--- config.mk ---
export PLATFORM = asap7
export DESIGN_NAME = fft16_input_framer_flat
export DESIGN_NICKNAME = d
export VERILOG_FILES = /design/src/rtl/fft_pkg.sv /design/src/rtl/fft16_input_framer_if.sv /design/src/rtl/fft_frame_bank.sv /design/src/rtl/fft16_input_framer.sv /design/src/flat_wrapper.sv
export SDC_FILE = /design/constraint.sdc
export NUM_CORES = 1
export LEC_CHECK = 0
export BUFFER_PORTS_ARGS = -buffer_cell BUFx2_ASAP7_75t_R
export CAP_MARGIN = 30
export CORE_AREA = 1 1 53.4 53.6
export CORNER = TC
export CTS_CLUSTER_DIAMETER = 40
export DETAILED_ROUTE_END_ITERATION = 16
export DIE_AREA = 0 0 54.4 54.6
export PLACE_DENSITY_LB_ADDON = 0.3
export SLEW_MARGIN = 20
export SYNTH_ARGS = -nofsm -noshare
export SYNTH_HDL_FRONTEND = slang
export SYNTH_HIERARCHICAL = 1
export SYNTH_MINIMUM_KEEP_SIZE = 0
export SYNTH_SLANG_ARGS = --single-unit
--- constraint.sdc ---
# times in ps, capacitances in fF
create_clock -name clk -period 450 [get_ports clk]
set_input_delay 22.5 -clock clk [delete_from_list [all_inputs] [get_ports clk]]
set_output_delay 22.5 -clock clk [all_outputs]
set_load 2 [all_outputs]
--- src/rtl/fft_pkg.sv ---
// Shared types and constants for the 16-point FFT input framer.
package fft_pkg;

   localparam int DATA_W = 16;
   localparam int N      = 16;

   typedef struct packed {
      logic signed [DATA_W-1:0] re;
      logic signed [DATA_W-1:0] im;
   } cplx_t;

   typedef enum logic [2:0] {
      BANK_EMPTY   = 3'd0,
      BANK_FILLING = 3'd1,
      BANK_FULL    = 3'd2,
      BANK_PRESENT = 3'd3,
      BANK_HOLD    = 3'd4
   } bank_state_t;

   typedef enum logic [1:0] {
      RD_IDLE    = 2'd0,
      RD_PRESENT = 2'd1,
      RD_HOLD    = 2'd2
   } rd_state_t;

   // A bank may take samples only while nobody downstream owns it.
   function automatic logic bank_writable(input bank_state_t st);
      return (st == BANK_EMPTY) || (st == BANK_FILLING);
   endfunction

endpackage

--- src/rtl/fft16_input_framer_if.sv ---
// Sample stream in, parallel frame out: the full handshake bundle of the framer.
interface fft16_input_framer_if;
   import fft_pkg::*;

   logic                s_valid;
   logic                s_ready;
   logic [DATA_W-1:0]   s_real;
   logic [DATA_W-1:0]   s_imag;
   logic                s_last;
   logic [N*DATA_W-1:0] frame_real;
   logic [N*DATA_W-1:0] frame_imag;
   logic                frame_valid;
   logic                frame_ready;
   logic                frame_busy;
   logic                frame_err;

   modport master (
      output s_valid, s_real, s_imag, s_last, frame_ready,
      input  s_ready, frame_real, frame_imag, frame_valid, frame_busy, frame_err
   );

   modport slave (
      input  s_valid, s_real, s_imag, s_last, frame_ready,
      output s_ready, frame_real, frame_imag, frame_valid, frame_busy, frame_err
   );

endinterface

--- src/rtl/fft_frame_bank.sv ---
// One N-entry complex sample bank: indexed single-sample write, flat parallel read.
module fft_frame_bank
   import fft_pkg::*;
(
   input  logic                clk,
   input  logic                rst_n,
   input  logic                i_we,
   input  logic [3:0]          i_idx,
   input  cplx_t               i_data,
   output logic [N*DATA_W-1:0] o_real,
   output logic [N*DATA_W-1:0] o_imag
);

   cplx_t r_mem [N];

   // sample storage, cleared by reset
   always_ff @(posedge clk) begin
      if (!rst_n) begin
         for (int k = 0; k < N; k++) begin
            r_mem[k] <= '0;
         end
      end else if (i_we) begin
         r_mem[i_idx] <= i_data;
      end
   end

   for (genvar k = 0; k < N; k++) begin : g_flat
      assign o_real[k*DATA_W +: DATA_W] = r_mem[k].re;
      assign o_imag[k*DATA_W +: DATA_W] = r_mem[k].im;
   end

endmodule

--- src/rtl/fft16_input_framer.sv ---
// Packs a serial complex stream into ping-pong frame banks and presents each frame
// to the parallel FFT, holding it stable through the FFT pipeline latency.
module fft16_input_framer
   import fft_pkg::*;
#(
   parameter int HOLD_CYCLES = 4
) (
   input logic                 clk,
   input logic                 rst_n,
   fft16_input_framer_if.slave bus
);

   localparam logic [3:0] HOLD_INIT = 4'(HOLD_CYCLES);
   localparam logic [3:0] IDX_LAST  = 4'(N - 1);

   bank_state_t         r_bank_st  [2];
   bank_state_t         w_bank_wr  [2];
   bank_state_t         w_bank_nxt [2];
   rd_state_t           r_rd_st;
   rd_state_t           w_rd_nxt;
   logic [3:0]          r_widx, w_widx_nxt, r_hold, w_hold_nxt;
   logic                r_wb, w_wb_nxt, r_rb, w_rb_nxt;
   logic                r_s_ready, r_frame_valid, r_frame_busy, r_frame_err;
   logic                w_accept, w_err, w_release;
   logic                w_s_ready_nxt, w_valid_nxt, w_busy_nxt;
   logic [1:0]          w_we;
   cplx_t               w_sample;
   logic [N*DATA_W-1:0] w_real [2];
   logic [N*DATA_W-1:0] w_imag [2];

   assign w_accept = bus.s_valid & r_s_ready;
   assign w_we     = {w_accept & r_wb, w_accept & ~r_wb};
   assign w_sample = '{re: bus.s_real, im: bus.s_imag};

   for (genvar g = 0; g < 2; g++) begin : g_bank
      fft_frame_bank u_bank (
         .clk    (clk),
         .rst_n  (rst_n),
         .i_we   (w_we[g]),
         .i_idx  (r_widx),
         .i_data (w_sample),
         .o_real (w_real[g]),
         .o_imag (w_imag[g])
      );
   end

   // write side: fill bank wb, complete it at index 15, discard on an early s_last
   always_comb begin
      w_bank_wr  = r_bank_st;
      w_widx_nxt = r_widx;
      w_wb_nxt   = r_wb;
      w_err      = 1'b0;
      if (w_accept) begin
         if (r_widx == IDX_LAST) begin
            w_bank_wr[r_wb] = BANK_FULL;
            w_wb_nxt        = ~r_wb;
            w_widx_nxt      = 4'd0;
            w_err           = ~bus.s_last;
         end else if (bus.s_last) begin
            w_bank_wr[r_wb] = BANK_EMPTY;
            w_widx_nxt      = 4'd0;
            w_err           = 1'b1;
         end else begin
            w_bank_wr[r_wb] = BANK_FILLING;
            w_widx_nxt      = r_widx + 4'd1;
         end
      end else begin
         w_err = 1'b0;
      end
   end

   // read FSM next state; only touches banks that are FULL, PRESENT or HOLD
   always_comb begin
      w_bank_nxt = w_bank_wr;
      w_rd_nxt   = r_rd_st;
      w_hold_nxt = r_hold;
      w_rb_nxt   = r_rb;
      w_release  = 1'b0;
      case (r_rd_st)
         RD_IDLE: begin
            if (r_bank_st[r_rb] == BANK_FULL) begin
               w_rd_nxt         = RD_PRESENT;
               w_bank_nxt[r_rb] = BANK_PRESENT;
            end else begin
               w_rd_nxt = RD_IDLE;
            end
         end
         RD_PRESENT: begin
            if (!bus.frame_ready) begin
               w_rd_nxt = RD_PRESENT;
            end else if (HOLD_CYCLES == 0) begin
               w_release = 1'b1;
            end else begin
               w_rd_nxt         = RD_HOLD;
               w_hold_nxt       = HOLD_INIT;
               w_bank_nxt[r_rb] = BANK_HOLD;
            end
         end
         RD_HOLD: begin
            w_hold_nxt = r_hold - 4'd1;
            if (r_hold <= 4'd1) begin
               w_release = 1'b1;
            end else begin
               w_rd_nxt = RD_HOLD;
            end
         end
         default: begin
            w_rd_nxt = RD_IDLE;
         end
      endcase
      // a waiting full bank is presented directly, without an IDLE bubble
      if (w_release) begin
         w_bank_nxt[r_rb] = BANK_EMPTY;
         w_rb_nxt         = ~r_rb;
         if (r_bank_st[~r_rb] == BANK_FULL) begin
            w_rd_nxt          = RD_PRESENT;
            w_bank_nxt[~r_rb] = BANK_PRESENT;
         end else begin
            w_rd_nxt = RD_IDLE;
         end
      end else begin
         w_rb_nxt = r_rb;
      end
   end

   // next values of the registered status outputs
   always_comb begin
      w_valid_nxt   = (w_rd_nxt == RD_PRESENT);
      w_busy_nxt    = (w_rd_nxt == RD_HOLD);
      w_s_ready_nxt = bank_writable(w_bank_nxt[w_wb_nxt]);
   end

   // state and output registers
   always_ff @(posedge clk) begin
      if (!rst_n) begin
         r_bank_st[0]  <= BANK_EMPTY;
         r_bank_st[1]  <= BANK_EMPTY;
         r_rd_st       <= RD_IDLE;
         r_widx        <= 4'd0;
         r_hold        <= 4'd0;
         r_wb          <= 1'b0;
         r_rb          <= 1'b0;
         r_s_ready     <= 1'b0;
         r_frame_valid <= 1'b0;
         r_frame_busy  <= 1'b0;
         r_frame_err   <= 1'b0;
      end else begin
         r_bank_st     <= w_bank_nxt;
         r_rd_st       <= w_rd_nxt;
         r_widx        <= w_widx_nxt;
         r_hold        <= w_hold_nxt;
         r_wb          <= w_wb_nxt;
         r_rb          <= w_rb_nxt;
         r_s_ready     <= w_s_ready_nxt;
         r_frame_valid <= w_valid_nxt;
         r_frame_busy  <= w_busy_nxt;
         r_frame_err   <= w_err;
      end
   end

   assign bus.s_ready     = r_s_ready;
   assign bus.frame_valid = r_frame_valid;
   assign bus.frame_busy  = r_frame_busy;
   assign bus.frame_err   = r_frame_err;
   assign bus.frame_real  = w_real[r_rb];
   assign bus.frame_imag  = w_imag[r_rb];

endmodule

--- src/flat_wrapper.sv ---
// flat-port wrapper written by rule: the top's interface ports become plain ports
module fft16_input_framer_flat import fft_pkg::*;
#(
   parameter int HOLD_CYCLES = 4
)
  (clk, rst_n, bus_s_valid, bus_s_real, bus_s_imag, bus_s_last, bus_frame_ready, bus_s_ready, bus_frame_real, bus_frame_imag, bus_frame_valid, bus_frame_busy, bus_frame_err);
  fft16_input_framer_if bus_i ();
  input logic clk;
  input logic rst_n;
  input wire logic [$bits(bus_i.s_valid)-1:0] bus_s_valid;
  input wire logic [$bits(bus_i.s_real)-1:0] bus_s_real;
  input wire logic [$bits(bus_i.s_imag)-1:0] bus_s_imag;
  input wire logic [$bits(bus_i.s_last)-1:0] bus_s_last;
  input wire logic [$bits(bus_i.frame_ready)-1:0] bus_frame_ready;
  output wire logic [$bits(bus_i.s_ready)-1:0] bus_s_ready;
  output wire logic [$bits(bus_i.frame_real)-1:0] bus_frame_real;
  output wire logic [$bits(bus_i.frame_imag)-1:0] bus_frame_imag;
  output wire logic [$bits(bus_i.frame_valid)-1:0] bus_frame_valid;
  output wire logic [$bits(bus_i.frame_busy)-1:0] bus_frame_busy;
  output wire logic [$bits(bus_i.frame_err)-1:0] bus_frame_err;
  assign bus_i.s_valid = bus_s_valid;
  assign bus_i.s_real = bus_s_real;
  assign bus_i.s_imag = bus_s_imag;
  assign bus_i.s_last = bus_s_last;
  assign bus_i.frame_ready = bus_frame_ready;
  assign bus_s_ready = bus_i.s_ready;
  assign bus_frame_real = bus_i.frame_real;
  assign bus_frame_imag = bus_i.frame_imag;
  assign bus_frame_valid = bus_i.frame_valid;
  assign bus_frame_busy = bus_i.frame_busy;
  assign bus_frame_err = bus_i.frame_err;
  fft16_input_framer #(.HOLD_CYCLES(HOLD_CYCLES)) u_core (.clk(clk), .rst_n(rst_n), .bus(bus_i));
endmodule
==> results.ini, run 1 <==
[hold_path]
hold_class=input port to flip-flop

[final_layout]
layout.nets=6218
syn2layout_area_growth_pct=11.1
fillers=12239
seq_area_um2=304
layout.cells.non_filler=6811
multi_input_area_um2=292
final_cell_mix=1376 x AO21x1, 1056 x INVx1, 1043 x DFFHQNx1
n_antenna_cell=0
final_area_um2=757
drive_gt1_share_pct=26.3
final_common_cell=AO21x1
finish.utilization_pct=27.6

[floorplan]
fp.coreArea_um2=2740
rows=194
pin_count=553
die_area_um2=2970
die_w_um=54.4
chipHeight_um=54.6
start_util_pct=24.9

[timing]
relSlewSlack_pct=22.9
finalMaxSlewViolations=0
rsz0062_at_grt=yes
worst_pin_slew_ps=247
fmaxAchievable_ghz=2.13
setup_violations=39
finClkSkew_ps=15.9
post-route-period-util_pct=104
hold_violations=0
fin_crit_ps=469
setup_slack_ps=-19.2
holdWs_ps=9.02

[power_and_ir_drop]
pwr_density_cell_nw_per_um2=7770
ir_worst_vdd_v=0.00439
p_leak_nw=862

[grt]
overflow=0
grt_pass1_wl_mm=30.7
grt_max_degree=164
grt_pass1_vias=44659
grtUsageTotal_pct=8.55

[detailed_routing]
wl_m2_mm=9.58
route.m3.wl_mm=9.69
highest_layer=M5
first_iter_violations=1644
wl_m4_mm=2.70
wl_per_cell_um=3.28
finalWirelength_mm=22.3
via_per_inst=7.68
drtAntennaViolNets=0
drc=0
firstDrtPassIters=5
dr_total_vias=52323

[placement]
gp_congestion=0.582
place_area_um2=713
numPortBuffers=552
place_inst=6615
place_hpwl_mm=14.4

[setup_path]
crit_type=flip-flop to output port
cp.arrival_ps=447
startpoint_type=flip-flop
worstPathMaxFanout=75
required_ps=428
end_kind=output port

[synth]
syn_nets=5888
synth_cell_types=36
yosysSeqAreaShare_pct=44.7
ys_ff_latch=1044
yosysTopAreaCell=DFFHQNx1
netlist_top_cells_area=DFFHQNx1 45%, AO21x1 18%, AND3x1 13%
syn_area_per_cell_um2=0.117
synthCells=5851
netlist_area_um2=682
synth_top_area_share_pct=44.7
yosys_warnings=35

[clock_network]
cts_buffer_depth=3
clock_sinks=1044
clk_pin_slew_worst_paths_ps=16
clkLatencyLatePin_ps=106
htree_levels=2
cts_root_buf=BUFx16f
cts_tree=built
cts_made_buffers=61

[outcome]
violations=negative setup slack
outcome=complete, but fails checks

[job]
cap_viol_max_count=0

layer usage:
layer	up-vias	GRT usage (%)
M7	-	0
M6	0	0
M5	0	0.888
M4	310	3.53
M3	3736	15.6
M2	28821	21.9
M1	19456	-
state kept, by name (all words and copies together) (netlist names):
signal	flops
u_core/r_widx	4
u_core/r_bank_st	6
u_core/r_rd_st	1
u_core/r_rb	1
u_core/r_wb	1
u_core/r_hold	4
u_core/bus.frame_err	1
u_core/bus.s_ready	1
u_core/g_bank.u_bank/r_mem	1024
u_core/bus.frame_valid	1
path summary, 6_finish.rpt:
check,slack [ps],end,from,cells after the start
max reg2reg,58,u_core/g_bank[1].u_bank/r_mem[1][8],u_core/bus.s_ready,6
min reg2reg,75,u_core/g_bank[0].u_bank/r_mem[6][4],u_core/g_bank[0].u_bank/r_mem[6][4],3
max,-19,bus_frame_imag[122],u_core/r_rb,6
min,9,u_core/g_bank[0].u_bank/r_mem[13][18],bus_s_real[2],3
report_power, final:
part	switching [mW]	internal (mW)	total [mW]
clock	1.08	1.51	2.60
combinational	0.343	0.136	0.480
sequential	0.0154	2.79	2.81
worst max-delay path, stage by stage (launching register included):
cell	delay, ps
DFFHQNx3	72
BUFx6f	26
BUFx3	26
BUFx10	30
AND2x2	63
AO21x1	25
BUFx2	24
cells in the mapped netlist, drive strengths merged:
cell and number:
OA33 1, BUF 496, XNOR2 3, INV 1059
DFFHQN 1044, AND4 12, OR3 13, OAI21 2
AND2 546, NAND2 10, NAND3 3, OA21 11
AO22 1, AND5 3, AO221 1, NOR2 11
OR5 8, OA211 5, AOI21 2, OR4 18
AND3 1048, AO211 1, AO32 4, AO21 1543
OR2 3, AOI211 3
area by class of cell:
type,instances,share of cell area (%)
sequential,1044,40.2
multi-input combinational,3252,38.6
timing repair buffer,763,8.33
inverter,1059,6.13
clock buffer,89,3.97
tap,584,2.25
clock inverter,20,0.556
stage by stage:
step	total power [mW]	setup slack, ps	setup TNS, ps
global route	6.01	-4.33	-10.6
global placement	3.36	69.9	0
detailed placement	3.36	66.2	0
floorplan	3.25	137	0
finish	5.88	-19.2	-386
CTS	5.90	13.5	0
logic make-up (layout without fill, tap and decap cells):
| group | after synthesis | after routing | synth area share [%] |
|---|---|---|---|
| compound gates | 1574 | 1574 | 20.7 |
| xor+xnor | 3 | 3 | 0.0706 |
| buf+inv | 1555 | 1931 | 12.7 |
| flops | 1044 | 1044 | 44.7 |
| simple gates | 1675 | 1675 | 21.8 |
timing repair:
action / in CTS / in global routing
pin swaps: 0 / 14
hold buffers: 75 / 1
gates resized for setup: 0 / 30
gates cloned: 0 / 2
setup buffers: 4 / 0
endpoints found under the setup margin: 200 / 128
endpoints found under the hold margin: 373 / 12
Power figures use the tool's default switching activity.
==> run 2, diff against run 1 <==
--- a/config.mk
+++ b/config.mk
@@ -12,6 +12,7 @@
 export CTS_CLUSTER_DIAMETER = 40
 export DETAILED_ROUTE_END_ITERATION = 16
 export DIE_AREA = 0 0 54.4 54.6
+export GPL_TIMING_DRIVEN = 0
 export PLACE_DENSITY_LB_ADDON = 0.3
 export SLEW_MARGIN = 20
 export SYNTH_ARGS = -nofsm -noshare
==> results.ini, run 2 (synthesis results as in run 1) <==
[setup_path]
worstPathMaxFanout=10  ; was 75
crit_path_cell_trace=INVx1 -> BUFx2 -> BUFx4f -> BUFx2 -> AO21x1 -> BUFx2  ; was BUFx6f -> BUFx3 -> BUFx10 -> AND2x2 -> AO21x1 -> BUFx2
crit_buf_inv=5  ; was 4
slowest_stage=DFFHQNx1  ; was DFFHQNx3
max_stage_delay_ps=63  ; was 72 ps
r2r_end=u_core/g_bank[1].u_bank/r_mem[6][4]  ; was u_core/g_bank[1].u_bank/r_mem[1][8]
critPathMostFrequentCell=BUFx2
r2r_slack_ps=51  ; was 58 ps
crit_type=flip-flop to output port  ; unchanged
cp.arrival_ps=410  ; was 447 ps
r2r_cells=7  ; was 6
rr_startpoint=u_core/bus.s_ready  ; unchanged
startpoint_type=flip-flop  ; unchanged
crit_family=buffers and inverters  ; unchanged
end_kind=output port  ; unchanged
required_ps=428  ; about the same

[clock_network]
clkLatencyLatePin_ps=101  ; was 106 ps
cts_tree=built  ; unchanged
clk_pin_slew_worst_paths_ps=17  ; was 16 ps
postCtsSetupRepairBufs=0  ; was 4
cts_made_buffers=57  ; was 61
htree_levels=2  ; unchanged
cts_buffer_depth=3  ; unchanged
cts_root_buf=BUFx16f  ; unchanged
clock_sinks=1044  ; unchanged

[grt]
grt_max_degree=24  ; was 164
grtUsageTotal_pct=9.83  ; was 8.55%
grt_pass1_vias=46829  ; was 44.7k
overflow=0  ; unchanged
grt_pass1_wl_mm=33.9  ; was 30.7 mm

[detailed_routing]
finalWirelength_mm=25.6  ; was 22.3 mm
route.m3.wl_mm=11.6  ; was 9.69 mm
dr_total_vias=55312  ; was 52.3k
via_per_inst=7.72  ; was 7.68
highest_layer=M6  ; was M5
drc=0  ; unchanged
firstDrtPassIters=7  ; was 5
wl_m4_mm=3.19  ; was 2.70 mm
drtAntennaViolNets=0  ; unchanged
wl_m2_mm=10.2  ; was 9.58 mm
wl_per_cell_um=3.57  ; was 3.28 µm
first_iter_violations=1235  ; was 1644

[hold_path]
worstHoldPathCells=4  ; was 3
hold_start=rst_n  ; was bus_s_real[2]
min_to=u_core/r_bank_st[0]  ; was u_core/g_bank[0].u_bank/r_mem[13][18]
hold_class=input port to flip-flop  ; unchanged

[placement]
place_ws_ps=64.2  ; was 66.2 ps
place_area_um2=739  ; was 713 µm²
place_hpwl_mm=19.4  ; was 14.4 mm
numPortBuffers=552  ; unchanged
gp_congestion=0.590  ; was 0.582

[timing]
rsz0062_at_grt=no  ; was yes
setup_violations=0  ; was 39
post-route-period-util_pct=96.0  ; was 104%
setup_slack_ps=17.9  ; was -19.2 ps
finClkSkew_ps=13.9  ; was 15.9 ps
finalMaxSlewViolations=0  ; unchanged
worst_pin_slew_ps=131  ; was 247 ps
fmaxAchievable_ghz=2.31  ; was 2.13 GHz
fin_crit_ps=432  ; was 469 ps
holdWs_ps=7.45  ; was 9.02 ps
relSlewSlack_pct=59.2  ; was 22.9%
hold_violations=0  ; unchanged

[final_layout]
n_antenna_cell=0  ; unchanged
final_common_cell=AO21x1  ; unchanged
final_cell_mix=1376 x AO21x1, 1057 x INVx1, 1044 x DFFHQNx1  ; was 1376 x AO21x1, 1056 x INVx1, 1043 x DFFHQNx1
drive_gt1_share_pct=30.2  ; was 26.3%
layout.nets=6576  ; was 6218
top_register=u_core/g_bank.u_bank/r_mem  ; unchanged
largest_register_ffs=1024  ; unchanged
final_area_um2=776  ; was 757 µm²
fillers=12731  ; was 12.2k
reg.largest.list=u_core/g_bank.u_bank/r_mem x1024, u_core/r_bank_st x6  ; unchanged
syn2layout_area_growth_pct=13.8  ; was 11.1%

[floorplan]
die_w_um=54.4  ; unchanged
start_util_pct=24.9  ; unchanged
chipHeight_um=54.6  ; unchanged
rows=194  ; unchanged
die_area_um2=2970  ; unchanged
fp.coreArea_um2=2740  ; unchanged
pin_count=553  ; unchanged

[power_and_ir_drop]
p_leak_nw=888  ; was 862 nW
ir_worst_vdd_v=0.00467  ; was 0.00439 V
pwr_density_cell_nw_per_um2=7530  ; was 7770 nW/µm²

[job]
cap_viol_max_count=0  ; unchanged

[outcome]
outcome=complete, no violations  ; was complete, but fails checks

-- run 2: cell count changes in the layout (fill, tap and decap cells not counted), sizes merged --
cell,delta
BUF,+365
CKINVDC,-5
INV,-2
-- run 2: repair_timing --
| item | 4_1_cts | 5_1_grt |
|---|---|---|
| hold buffers | 77 | 0 |
| resized for setup | 3 | 5 |
| endpoints found under the hold margin | 403 | 0 |
| setup endpoints to repair | 62 | 21 |
-- run 2: layout make-up --
class / count / area, µm² / area share, %
flip-flops and latches: 1044 / 304 / 39.2
multi-input cells: 3252 / 290 / 37.4
inverters: 1059 / 46.4 / 5.97
repair buffers: 629 / 45.9 / 5.91
plain buffers: 496 / 40.7 / 5.24
clock buffers: 92 / 29.2 / 3.77
well taps: 584 / 17.0 / 2.19
clock inverters: 13 / 2.07 / 0.267
-- run 2: stage by stage --
stage	std cells	TNS (ps)	utilization, %	total power, mW
after global routing	7169	0	28.3	5.95
after detailed placement	6987	0	27.0	3.44
final	7169	0	28.3	5.84
after global placement	6987	0	27.0	3.44
after floorplan	5851	0	-	3.25
after CTS	7169	-23.2	28.3	5.85
-- run 2: how the worst max path moves through the flow --
stage | from | end | slack (ps) | cells after the start
global route | u_core/r_rb | bus_frame_imag[1] | 1 | 6
detailed placement | u_core/r_wb | u_core/g_bank[0].u_bank/r_mem[13][26] | 64 | 8
global placement | u_core/r_wb | u_core/g_bank[0].u_bank/r_mem[13][8] | 67 | 8
CTS | u_core/r_rb | bus_frame_imag[1] | -4 | 6
finish | u_core/r_rb | bus_frame_imag[1] | 18 | 6
floorplan | u_core/r_wb | u_core/g_bank[0].u_bank/r_mem[5][10] | 137 | 8
-- run 2: power by group --
group	leakage (nW)	total (mW)	internal, mW	switching (mW)
sequential	228	2.80	2.79	0.0131
combinational	612	0.556	0.161	0.395
clock	48.1	2.48	1.44	1.04
total	888	5.84	4.39	1.45
-- run 2: routing by layer --
layer	up-vias	global-route usage, %
M1	20172	-
M7	-	0
M5	4	1.35
M6	0	0
M2	30510	23.0
M3	4245	19.2
M4	381	4.55
-- run 2: worst min-delay path, delay by kind of cell --
kind / cells / cell delay, ps
buf+inv: 2 / 53
compound gates: 2 / 46
